`src/rtl/tie_pkg.sv`:
```
// ---------------------------------------------------------------------------
// tie_pkg
//   Shared definitions for the don't-care tie resolution stage. The policy
//   encoding is also used by the mapper test harness and the tie-cell lowering
//   pass, so its values are fixed: 0=GND, 1=VCC, 2=HOLD, 3=reserved (acts as GND).
//   Also holds the skid-buffer state encoding used by tie_resolve_skid.
// ---------------------------------------------------------------------------
package tie_pkg;

    // Tie policy applied to every don't-care bit of an accepted word.
    typedef enum logic [1:0] {
        TIE_GND  = 2'd0,
        TIE_VCC  = 2'd1,
        TIE_HOLD = 2'd2,
        TIE_RSVD = 2'd3   // reserved encoding, resolved exactly like TIE_GND
    } dc_policy_e;

    // Occupancy of the two-entry skid buffer.
    typedef enum logic [1:0] {
        ST_EMPTY = 2'd0,  // main entry invalid
        ST_ONE   = 2'd1,  // main entry valid, skid entry invalid
        ST_FULL  = 2'd2   // main and skid entries valid
    } skid_state_e;

endpackage : tie_pkg

```
`src/rtl/tie_resolve.sv`:
```
// ---------------------------------------------------------------------------
// tie_resolve
//   Combinational resolver: replaces every don't-care bit of a word with the
//   tie value selected by the policy and counts how many bits were resolved.
// Ports
//   i_data    in  WIDTH  raw data, don't-care positions carry arbitrary values
//   i_known   in  WIDTH  1 = bit defined, 0 = bit is don't-care
//   i_hold    in  WIDTH  last resolved word (source for TIE_HOLD)
//   i_policy  in  enum   tie policy for this word
//   o_word    out WIDTH  resolved word, fully defined
//   o_dc_cnt  out CW     number of don't-care bits in this word
// ---------------------------------------------------------------------------
module tie_resolve
    import tie_pkg::*;
#(
    parameter  int WIDTH = 8,
    localparam int CW    = $clog2(WIDTH + 1)
) (
    input  logic [WIDTH-1:0] i_data,
    input  logic [WIDTH-1:0] i_known,
    input  logic [WIDTH-1:0] i_hold,
    input  dc_policy_e       i_policy,
    output logic [WIDTH-1:0] o_word,
    output logic [CW-1:0]    o_dc_cnt
);

    logic [WIDTH-1:0] w_fill;

    // Fill pattern used for don't-care positions; reserved policy falls to GND.
    always_comb begin
        // NOTE: every always_comb output gets a default first, so no path can leave it unassigned and infer a latch.
        w_fill = '0;
        case (i_policy)
            TIE_VCC:  w_fill = '1;
            TIE_HOLD: w_fill = i_hold;
            default:  w_fill = '0;
        endcase
    end

    // Known bits pass through; don't-care bits take the fill pattern. The
    // raw value of a don't-care bit is masked off, so x on i_data cannot leak.
    assign o_word = (i_data & i_known) | (w_fill & ~i_known);

    always_comb begin
        o_dc_cnt = '0;
        for (int i = 0; i < WIDTH; i++) begin
            o_dc_cnt = o_dc_cnt + CW'(!i_known[i]);
        end
    end

endmodule : tie_resolve

```
`src/rtl/tie_resolve_skid.sv`:
```
// ---------------------------------------------------------------------------
// tie_resolve_skid
//   Registered stream stage in front of the AND/tie-cell stage. Resolves
//   don't-care bits at accept time, buffers up to two words in a main/skid
//   pair so in_ready is purely registered, and keeps a saturating count of
//   resolved don't-care bits.
// Ports
//   clk        in   1        rising-edge clock
//   rst        in   1        synchronous active-high reset
//   policy     in   2        dc_policy_e value, sampled on accept
//   in_valid   in   1        upstream word valid
//   in_ready   out  1        stage can accept a word this cycle (registered)
//   in_data    in   WIDTH    raw data
//   in_known   in   WIDTH    1 = defined bit, 0 = don't-care
//   out_valid  out  1        resolved word valid
//   out_ready  in   1        downstream accepts
//   out_data   out  WIDTH    resolved data
//   cnt_clr    in   1        clear dc_count (applied before this cycle's add)
//   dc_count   out  COUNT_W  saturating don't-care bit count
// ---------------------------------------------------------------------------
module tie_resolve_skid
    import tie_pkg::*;
#(
    parameter int WIDTH   = 8,
    parameter int COUNT_W = 16
) (
    input  logic               clk,
    input  logic               rst,
    input  logic [1:0]         policy,
    input  logic               in_valid,
    output logic               in_ready,
    input  logic [WIDTH-1:0]   in_data,
    input  logic [WIDTH-1:0]   in_known,
    output logic               out_valid,
    input  logic               out_ready,
    output logic [WIDTH-1:0]   out_data,
    input  logic               cnt_clr,
    output logic [COUNT_W-1:0] dc_count
);

    localparam int                 CW      = $clog2(WIDTH + 1);
    // One spare bit over the wider addend so the sum can never wrap before saturation.
    localparam int                 SUM_W   = ((COUNT_W > CW) ? COUNT_W : CW) + 1;
    localparam logic [COUNT_W-1:0] CNT_MAX = '1;

    skid_state_e        r_state;
    logic               r_in_ready;
    logic               r_out_valid;
    logic [WIDTH-1:0]   r_main_data;
    logic [WIDTH-1:0]   r_skid_data;
    logic [WIDTH-1:0]   r_hold;
    logic [COUNT_W-1:0] r_count;

    logic               w_acc;
    logic               w_emit;
    logic [WIDTH-1:0]   w_res;
    logic [CW-1:0]      w_pop;
    logic [SUM_W-1:0]   w_sum;
    logic [COUNT_W-1:0] w_count_next;

    assign w_acc  = in_valid && r_in_ready;
    assign w_emit = r_out_valid && out_ready;

    tie_resolve #(
        .WIDTH (WIDTH)
    ) u_resolve (
        .i_data   (in_data),
        .i_known  (in_known),
        .i_hold   (r_hold),
        .i_policy (dc_policy_e'(policy)),
        .o_word   (w_res),
        .o_dc_cnt (w_pop)
    );

    // ------------------------------------------------------------------
    // Skid FSM. in_ready and out_valid are registered outputs derived from
    // the next state, so out_ready never reaches in_ready combinationally.
    // ------------------------------------------------------------------
    // NOTE: sequential state uses non-blocking assignments only, so every register samples pre-edge values regardless of block order.
    always_ff @(posedge clk) begin
        if (rst) begin
            r_state     <= ST_EMPTY;
            r_in_ready  <= 1'b1;
            r_out_valid <= 1'b0;
            // NOTE: the buffer entries are reset as well so out_data is a defined 0 after reset instead of stale contents.
            r_main_data <= '0;
            r_skid_data <= '0;
        end else begin
            case (r_state)
                ST_EMPTY: begin
                    if (w_acc) begin
                        r_main_data <= w_res;
                        r_out_valid <= 1'b1;
                        r_state     <= ST_ONE;
                    end
                end
                ST_ONE: begin
                    if (w_acc && !w_emit) begin
                        // Main is stalled: park the new word and stop accepting.
                        r_skid_data <= w_res;
                        r_in_ready  <= 1'b0;
                        r_state     <= ST_FULL;
                    end else if (w_emit && !w_acc) begin
                        r_out_valid <= 1'b0;
                        r_state     <= ST_EMPTY;
                    end else if (w_emit && w_acc) begin
                        // Pass-through: new word replaces the emitted one, no bubble.
                        r_main_data <= w_res;
                    end
                end
                ST_FULL: begin
                    // in_ready is low here, so only an emit can occur.
                    if (w_emit) begin
                        r_main_data <= r_skid_data;
                        r_in_ready  <= 1'b1;
                        r_state     <= ST_ONE;
                    end
                end
                default: begin
                    r_state     <= ST_EMPTY;
                    r_in_ready  <= 1'b1;
                    r_out_valid <= 1'b0;
                end
            endcase
        end
    end

    // Hold register tracks the last resolved word for TIE_HOLD.
    always_ff @(posedge clk) begin
        if (rst) begin
            r_hold <= '0;
        end else if (w_acc) begin
            r_hold <= w_res;
        end
    end

    // ------------------------------------------------------------------
    // Statistics counter: clear is applied before this cycle's addition,
    // then the result saturates at all-ones.
    // ------------------------------------------------------------------
    always_comb begin
        w_sum = (cnt_clr ? '0 : SUM_W'(r_count)) + (w_acc ? SUM_W'(w_pop) : '0);
        if (w_sum > SUM_W'(CNT_MAX)) begin
            w_count_next = CNT_MAX;
        end else begin
            w_count_next = w_sum[COUNT_W-1:0];
        end
    end

    always_ff @(posedge clk) begin
        if (rst) begin
            r_count <= '0;
        end else begin
            r_count <= w_count_next;
        end
    end

    assign in_ready  = r_in_ready;
    assign out_valid = r_out_valid;
    assign out_data  = r_main_data;
    assign dc_count  = r_count;

endmodule : tie_resolve_skid

```
`config.mk`:
```
export PLATFORM = asap7
export DESIGN_NAME = tie_resolve_skid
export DESIGN_NICKNAME = d
export VERILOG_FILES = /design/src/rtl/tie_pkg.sv /design/src/rtl/tie_resolve.sv /design/src/rtl/tie_resolve_skid.sv
export SDC_FILE = /design/constraint.sdc
export NUM_CORES = 1
export LEC_CHECK = 0
export BUFFER_PORTS_ARGS = -buffer_cell BUFx2_ASAP7_75t_R
export CAP_MARGIN = 10
export CORE_UTILIZATION = 40
export CORNER = WC
export DETAILED_ROUTE_END_ITERATION = 10
export PLACE_DENSITY_LB_ADDON = 0.05
export SETUP_SLACK_MARGIN = 30.0
export SLEW_MARGIN = 0
export SYNTH_ARGS = -nofsm -noshare
export SYNTH_HDL_FRONTEND = slang
export SYNTH_SLANG_ARGS = --single-unit
```
`constraint.sdc`:
```
# times in ps, capacitances in fF
create_clock -name clk -period 1510 [get_ports clk]
set_clock_uncertainty 10 [all_clocks]
set_input_delay 377.5 -clock clk [delete_from_list [all_inputs] [get_ports clk]]
set_output_delay 377.5 -clock clk [all_outputs]
set_load 10 [all_outputs]
```
==> results.txt, run 1 <==
Outcome - finished clean
Critical path endpoint category - register
Final Max Slew Viols - 0
Drt drc - 0
Combinational Power Share - 34.7%
M4 routed WL - 58 um
FF+latch count, synth - 44
I/O Buffers - 48
CP Cell Sequence - BUFx2 > XNOR2x2 > FAx1 > FAx1 > INVx1 > FAx1 > XNOR2x2 > XNOR2x2 > XNOR2x2 > OR2x2 > FAx1 > INVx1 > FAx1 > INVx1 > MAJx2 > OR4x2 > OR5x1 > XOR2x2 > OA21x2
Num rows - 37
Worst Path Arrival - 1410 ps
Final setup fails - 0
Final Wtd Congestion - 0.520
Worst VDD drop - 0.556 mV
Num CTS Buffers - 5
Critical path type - in -> reg
Post-Synthesis Cells - 350
CP delay by family, top - adder cells
Pwr dens - 1560 nW/um2
Post-layout net count - 394
Worst hold slack - 80.9 ps
Mapped Nets - 378
ANT nets after route - 0
Final Hold Viols - 0
Clk slew on worst S/H paths - 64 ps
Area Overhead vs Synth - 8.01%
Ant diodes - 0
GRT Total Usage - 6.34%
DIE HEIGHT - 12.2 um
CP peak stage delay - 102 ps
RSZ-0062 raised after global routing - false
Most used cell, CP - FAx1
Req. time, crit path - 1563 ps
Post-Syn Area per Cell - 0.120 um2
Int Power - 0.0455 mW
Tightest Hold Check Type - reg -> reg
Psw - 0.0244 mW
Post-CTS Setup Repair Bufs - 0
Pleak - 537 nW
# IOs - 49
Die Footprint - 150 um2
Sink Count - 44
Highest Clock Rate - 0.737 GHz
Clk pwr share - 19.4%
WL/cell - 1.72 um
Via count - 2789
Post-DP HPWL - 570 um
Worst skew pair latency - 85 ps
CTS tree - done
1st-pass router iterations - 4
Switching power share of the total - 34.6%
Max_cap viols - 0
Tcrit/Tclk final - 89.9%
Resized Gates After CTS - 0
GRT overflow - 0
CP Buf/Inv Count - 4
Seq/Total Area, Yosys - 30.7%
Hold_buf cts - 0
Initial DRC Count - 49
M3 WL - 312 um
Vias in the first global route - 2643
Die W - 12.2 um
Register share of total power - 46.0%
Avg Vias per Cell - 6.32
Setup TNS - 0 ps
Worst relative slew slack - 25.6%
Htree depth - 2
Starting density of the core - 41.3%
M2 WL - 361 um
Clock Path Buffers - 2
Total wire length - 757 um
Root Buffer - BUFx2
Synth unique cells - 32
Global-route wire length before repair - 1240 um
Critical path fanouts, max - 5
Synthesized area - 41.8 um2
Largest net degree at the start of global routing - 31
Share of layout cells above drive strength 1 - 42.2%
Core ar. - 101 um2
Synthesis Warnings - 1
Worst Setup Start Kind - primary input
Top Metal Used - M5
Tmin final - 1357 ps
CP max-delay cell - FAx1
Least-Margin Pin Slew - 238 ps
-- layout make-up --
cell class / instances / area [um2]
Clock inverter: 1 / 0.0729
Sequential cell: 44 / 12.8
Clock buffer: 7 / 0.598
Inverter: 47 / 2.06
Timing Repair Buffer: 49 / 3.57
Tap cell: 74 / 2.16
Multi-Input combinational cell: 219 / 23.9
Fill cell: 567 / 56.2
-- sequential cells by signal, summed over array words and instances (netlist names) --
name and cells:
r_state 2, in_ready 1, r_hold 8, r_skid_data 8
out_valid 1, dc_count 16, out_data 8
-- Yosys cell counts --
master    count  share of area (%)
AND2x2        5                1.0
AND3x1        2               0.42
AND4x1        3               0.73
AND5x1        4                1.1
AO21x1       17                3.6
AO221x1       1               0.35
AO31x2        2                1.1
AOI211x1      3                1.3
AOI21x1       7                2.0
BUFx2        37                6.4
BUFx3         1               0.21
BUFx4f        1               0.28
BUFx6f        1               0.35
DFFHQNx1     44                 31
FAx1          5                2.4
INVx1        47                4.9
MAJx2         1               0.31
NAND2x1      32                6.7
NOR2x1       28                5.9
OA211x2      31                8.6
OA21x2       23                5.6
OA31x2        5                2.6
OAI21x1       3               0.84
OR2x2        12                2.5
OR2x4         3               0.84
OR3x1        13                2.7
OR4x1         1               0.24
OR4x2         3               0.84
OR5x1         2               0.56
OR5x2         1               0.31
XNOR2x2      11                4.2
XOR2x2        1               0.38
-- power by group through the flow --
stage	Combinational, mW	Sequential (mW)	Clock, mW
finish	0.0244	0.0324	0.0136
detailed placement	0.0245	0.0335	0
global placement	0.0245	0.0335	0
CTS	0.0246	0.0324	0.0141
floorplan	0.0227	0.0333	0
global route	0.0256	0.0326	0.0150
-- layout by cell type (no fill, tap or decap), types with 4 or more instances in the layout --
cell / count
NAND2x1: 32
OR3x1: 13
OR2x2: 12
AND5x1: 4
OA211x2: 31
NOR2x1: 28
INVx1: 47
DFFHQNx1: 44
BUFx2: 54
XNOR2x2: 11
AND2x2: 5
OA21x2: 23
AO21x1: 17
OA31x2: 5
AOI21x1: 7
FAx1: 5
-- per-layer routing --
| metal | vias up | GRT usage (%) |
|---|---|---|
| M7 | - | 0 |
| M6 | 0 | 0 |
| M5 | 0 | 2.05 |
| M4 | 29 | 2.30 |
| M3 | 109 | 10.4 |
| M2 | 1480 | 16.6 |
| M1 | 1171 | - |
-- stage by stage --
stage	setup WS (ps)	instance area, um2	power (mW)	utilization (%)	instances
4_1_cts	154	45.2	0.0711	44.6	441
3_3_place_gp	78.0	44.5	0.0581	43.9	433
5_1_grt	121	45.2	0.0732	44.6	441
6_report	153	45.2	0.0704	44.6	441
3_5_place_dp	60.2	44.5	0.0581	43.9	433
2_1_floorplan	149	41.8	0.0560	-	350
-- cells by family (layout without fill, tap and decap cells) --
logic type / Yosys count / after routing / synth area share [%]
adders and majority gates: 6 / 6 / 2.75
and+or+nand+nor: 109 / 109 / 23.9
AOI/OAI and AO/OA: 92 / 92 / 25.9
xor gates and xnor gates: 12 / 12 / 4.60
DFF: 44 / 44 / 30.7
buffers and inverters: 87 / 104 / 12.2
-- final timing paths --
check | end | slack, ps | cells past startpoint | from
max | dc_count[13] | 153 | 19 | in_known[1]
min | dc_count[15] | 81 | 1 | dc_count[15]
max reg2reg | dc_count[13] | 710 | 12 | in_ready
min reg2reg | dc_count[15] | 81 | 1 | dc_count[15]
No activity file was read; power rests on OpenSTA's default activity.
==> inputs of run 2 (changes only) <==
--- a/config.mk
+++ b/config.mk
@@ -15,4 +15,6 @@
 export SLEW_MARGIN = 0
 export SYNTH_ARGS = -nofsm -noshare
 export SYNTH_HDL_FRONTEND = slang
+export SYNTH_HIERARCHICAL = 1
+export SYNTH_MINIMUM_KEEP_SIZE = 0
 export SYNTH_SLANG_ARGS = --single-unit
==> results.txt, run 2 <==
Post-synthesis xor/xnor area fraction - 5.11%
Worst relative slew slack - 33.7%
Worst Path Arrival - 1390 ps
Hold_buf cts - 0
Reg-to-reg slack, setup - 665 ps
Setup TNS - 0 ps
Synth top area share - 28.6%
Htree depth - 2
Largest family of logic cells by synthesized area - simple AND/OR/NAND/NOR gates
FF+latch count, synth - 44
Synthesis Warnings - 33
R2r endpoint - dc_count[13]
CP peak stage delay - 117 ps
Final setup fails - 0
Die W - 12.6 um
RSZ-0062 raised after global routing - false
CTS tree - done
Vias in the first global route - 2887
Starting density of the core - 41.5%
Tmin final - 1336 ps
Tightest Hold Check Type - reg -> reg
M3 WL - 355 um
Root Buffer - BUFx2
Hold Path Stages - 2
Clk slew on worst S/H paths - 67 ps
Max reg flops - 16
Outcome - finished clean
Synthesized area - 44.8 um2
Dominant cells by area after synthesis - DFFHQNx1 (29%), OA211x2 (6.8%), NAND2x1 (5.9%)
Worst VDD drop - 0.562 mV
Post-CTS Setup Repair Bufs - 0
Worst hold slack - 103 ps
Num rows - 38
Reg2reg start - in_ready
Combinational Power Share - 38.9%
Final Hold Viols - 0
Post-Synthesis Cells - 375
Post-layout net count - 421
R2R depth - 11
M4 routed WL - 59 um
Most used cell, CP - FAx1
Drt drc - 0
Hold endpoint - r_hold[1]
Resized Gates After CTS - 0
Via count - 3045
Switching power share of the total - 37.4%
Post-synth top cells - INVx1 (56), DFFHQNx1 (44), BUFx2 (31), NAND2x1 (30), OA211x2 (26)
Critical path type - in -> reg
Post-synthesis compound-gate area fraction - 24.1%
GRT Total Usage - 6.58%
Layout fillers - 608
Top Metal Used - M5
Ant diodes - 0
Commonest non-fill, non-tap cell in the layout - INVx1
Worst skew pair latency - 86 ps
GRT overflow - 0
ANT nets after route - 0
WL/cell - 1.79 um
Fraction of registers with async set/reset - 0%
Most common cell in the netlist - INVx1
Num CTS Buffers - 5
Simple-gate share of the synthesized area - 27.4%
Pwr dens - 1630 nW/um2
# IOs - 49
DIE HEIGHT - 12.6 um
Most used flip-flop cell after synthesis - DFFHQNx1
Clock Path Buffers - 2
Clk pwr share - 17.4%
Adder-Cell Fraction of Synth Area - 2.11%
Critical path endpoint category - register
Final Wtd Congestion - 0.518
CP max-delay cell - FAx1
Req. time, crit path - 1564 ps
Hold_sp - r_hold[1]
Mapped Nets - 402
Highest Clock Rate - 0.748 GHz
Area Overhead vs Synth - 7.51%
Worst Setup Start Kind - primary input
Register share of total power - 43.7%
Sink Count - 44
Synth unique cells - 37
I/O Buffers - 48
Post-Syn Area per Cell - 0.120 um2
Avg Vias per Cell - 6.46
M2 WL - 411 um
Largest net degree at the start of global routing - 34
Final Max Slew Viols - 0
Tcrit/Tclk final - 88.5%
Most frequent cells in the layout - INVx1 (56), BUFx2 (54), DFFHQNx1 (44)
Total wire length - 844 um
Share of layout cells above drive strength 1 - 39.7%
Max_cap viols - 0
Post-DP HPWL - 643 um
Initial DRC Count - 69
Die Footprint - 158 um2
Core ar. - 108 um2
Global-route wire length before repair - 1380 um
Pleak - 575 nW
Int Power - 0.0486 mW
Synth area leader - DFFHQNx1
1st-pass router iterations - 4
Psw - 0.0295 mW
CP Cell Sequence - BUFx2 > FAx1 > FAx1 > INVx1 > FAx1 > OR2x4 > XNOR2x1 > XNOR2x1 > NAND2x1 > FAx1 > INVx1 > OR4x1 > AO221x1 > AOI211x1 > AND4x1 > OA31x2
Seq/Total Area, Yosys - 28.6%
Least-Margin Pin Slew - 212 ps
Critical path fanouts, max - 10
## run 2: final cells by class
class                      count  area, um2  area share [%]
clock buffer                   6      0.481           0.998
inverter                      58       2.57            5.32
tap                           76       2.22            4.60
sequential                    44       12.8            26.6
clock inverter                 2      0.175           0.363
multi-input combinational    236       26.4            54.7
timing repair buffer          49       3.57            7.41
## run 2: metal layers
layer	global-route usage, %	up-vias
M1	-	1272
M2	17.1	1615
M3	11.5	131
M4	2.19	27
M5	1.45	0
M6	0	0
M7	0	-
## run 2: worst max-delay path: cells and delay by family
family                     cells  cell delay [ps]
adders and majority gates      4              382
xor gates and xnor gates       2               82
and+or+nand+nor                4              268
AOI/OAI and AO/OA              3              178
buffers and inverters          3              100
## run 2: through the flow
step | utilization (%) | cells | instance area, um2 | total power [mW] | setup slack, ps
final | 44.6 | 471 | 48.2 | 0.0787 | 174
after global routing | 44.6 | 471 | 48.2 | 0.0817 | 119
after CTS | 44.6 | 471 | 48.2 | 0.0794 | 170
after detailed placement | 44.0 | 463 | 47.5 | 0.0663 | 72.7
after global placement | 44.0 | 463 | 47.5 | 0.0663 | 102
after floorplan | - | 375 | 44.8 | 0.0634 | 212
## run 2: power groups by stage
stage | clock, mW | combinational [mW] | sequential (mW)
floorplan | 0 | 0.0291 | 0.0344
global placement | 0 | 0.0308 | 0.0355
detailed placement | 0 | 0.0308 | 0.0355
CTS | 0.0141 | 0.0309 | 0.0344
global route | 0.0149 | 0.0322 | 0.0346
finish | 0.0137 | 0.0306 | 0.0343
## run 2: worst max path at each step
stage | end | slack, ps | from
2_1_floorplan | dc_count[13] | 212 | in_known[1]
3_3_place_gp | dc_count[13] | 102 | in_known[1]
3_5_place_dp | dc_count[13] | 73 | in_known[1]
4_1_cts | dc_count[13] | 170 | in_known[1]
5_1_grt | dc_count[13] | 119 | in_known[1]
6_report | dc_count[13] | 174 | in_known[1]
## run 2: logic make-up (layout without fill, tap and decap cells)
| logic type | after synthesis | count (layout) |
|---|---|---|
| DFF | 44 | 44 |
| buffers and inverters | 95 | 115 |
| AOI/OAI and AO/OA | 83 | 83 |
| and+or+nand+nor | 134 | 134 |
| adders and majority gates | 5 | 5 |
| xor gates and xnor gates | 14 | 14 |
==> inputs of run 3 (changes only) <==
==> constraint.sdc (replaced) <==
# times in ps, capacitances in fF
create_clock -name clk -period 1290 [get_ports clk]
set_clock_uncertainty 10 [all_clocks]
set_input_delay 322.5 -clock clk [delete_from_list [all_inputs] [get_ports clk]]
set_output_delay 322.5 -clock clk [all_outputs]
set_load 10 [all_outputs]
==> results.txt, run 3 (same netlist as run 2, synthesis figures left out) <==
Final setup fails - 0
Ant diodes - 0
Share of layout cells above drive strength 1 - 41.8%
M2 WL - 392 um
Commonest non-fill, non-tap cell in the layout - BUFx2
Highest Clock Rate - 0.830 GHz
Most frequent cells in the layout - BUFx2 (66), INVx1 (56), DFFHQNx1 (44)
Via count - 3156
Outcome - finished clean
Die Footprint - 158 um2
Critical path endpoint category - register
Htree depth - 2
Worst Setup Start Kind - primary input
Pre-CTS setup slack - -8.63 ps
ANT nets after route - 0
Post-layout net count - 435
RSZ-0062 raised after global routing - false
DIE HEIGHT - 12.6 um
Total wire length - 852 um
Max_cap viols - 0
Tmin final - 1204 ps
1st-pass router iterations - 3
Worst VDD drop - 0.639 mV
Reg-to-reg slack, setup - 482 ps
Sink Count - 44
# IOs - 49
Tcrit/Tclk final - 93.3%
Global-route wire length before repair - 1380 um
Tightest Hold Check Type - reg -> reg
Pleak - 610 nW
Layout fillers - 583
Die W - 12.6 um
Clock Path Buffers - 2
Max reg flops - 16
Critical path fanouts, max - 4
Req. time, crit path - 1343 ps
Area Overhead vs Synth - 10.7%
M3 WL - 354 um
Num rows - 38
GRT overflow - 0
Final Hold Viols - 0
Hold_buf cts - 0
GRT Total Usage - 6.61%
Starting density of the core - 41.5%
Worst skew pair latency - 87 ps
Worst Path Arrival - 1257 ps
Drt drc - 0
Post-DP HPWL - 640 um
Setup ws final - 85.8 ps
Final Max Slew Viols - 0
Final Wtd Congestion - 0.519
Pwr dens - 2000 nW/um2
Least-Margin Pin Slew - 211 ps
Clk slew on worst S/H paths - 72 ps
WL/cell - 1.76 um
Vias in the first global route - 2810
Num CTS Buffers - 5
Setup TNS - 0 ps
Post-CTS Setup Repair Bufs - 0
Worst relative slew slack - 33.9%
CTS tree - done
Resized Gates After CTS - 0
Largest net degree at the start of global routing - 34
I/O Buffers - 48
Root Buffer - BUFx2
Critical path type - in -> reg
M4 routed WL - 85 um
Initial DRC Count - 55
Core ar. - 108 um2
Avg Vias per Cell - 6.51
[run 3: routing by layer]
layer	part of all wire, %	vias up	track usage [%]
M3	42	171	11.3
M7	0	-	0
M6	0	0	0
M2	46	1661	17.2
M4	10	22	2.37
M5	2.3	0	1.73
M1	-	1302	-
[run 3: area by class of cell]
class | count | area [um2] | share of cell area, %
clock buffers | 6 | 0.802 | 1.62
flip-flops and latches | 44 | 12.8 | 25.8
well taps | 76 | 2.22 | 4.46
repair buffers | 63 | 4.68 | 9.43
multi-input cells | 236 | 26.4 | 53.1
inverters | 58 | 2.57 | 5.17
clock inverters | 2 | 0.190 | 0.382
[run 3: path summary, 6_finish.rpt]
path,startpoint,end,cells past startpoint
max,in_known[1],dc_count[12],19
min,r_hold[0],r_hold[0],2
max reg2reg,in_ready,dc_count[12],13
min reg2reg,r_hold[0],r_hold[0],2
[run 3: power breakdown]
part	internal (mW)	leakage, nW	switching [mW]
clock network	0.0100	17.8	0.0118
registers	0.0369	117	0.00304
logic	0.0160	475	0.0207
[run 3: worst max-delay path, stage by stage]
cell	delay, ps
BUFx2	29
FAx1	99
FAx1	116
INVx1	29
FAx1	87
BUFx2	42
OR2x4	41
XNOR2x1	36
XNOR2x1	39
NAND2x1	25
FAx1	44
INVx1	33
OR4x1	60
AO221x1	57
AOI211x1	37
BUFx6f	41
NAND2x1	15
OR4x1	81
AOI21x1	23
[run 3: metrics by stage]
| step | std cells | hold WS [ps] | cell area (um2) | total power [mW] | utilization, % |
|---|---|---|---|---|---|
| 6_report | 485 | 103 | 49.6 | 0.0991 | 46.0 |
| 5_1_grt | 485 | 104 | 49.6 | 0.103 | 46.0 |
| 4_1_cts | 485 | 103 | 49.6 | 0.100 | 46.0 |
| 3_5_place_dp | 477 | 104 | 48.7 | 0.0787 | 45.0 |
| 3_3_place_gp | 477 | 104 | 48.7 | 0.0786 | 45.0 |
| 2_1_floorplan | 375 | 101 | 44.8 | 0.0742 | - |
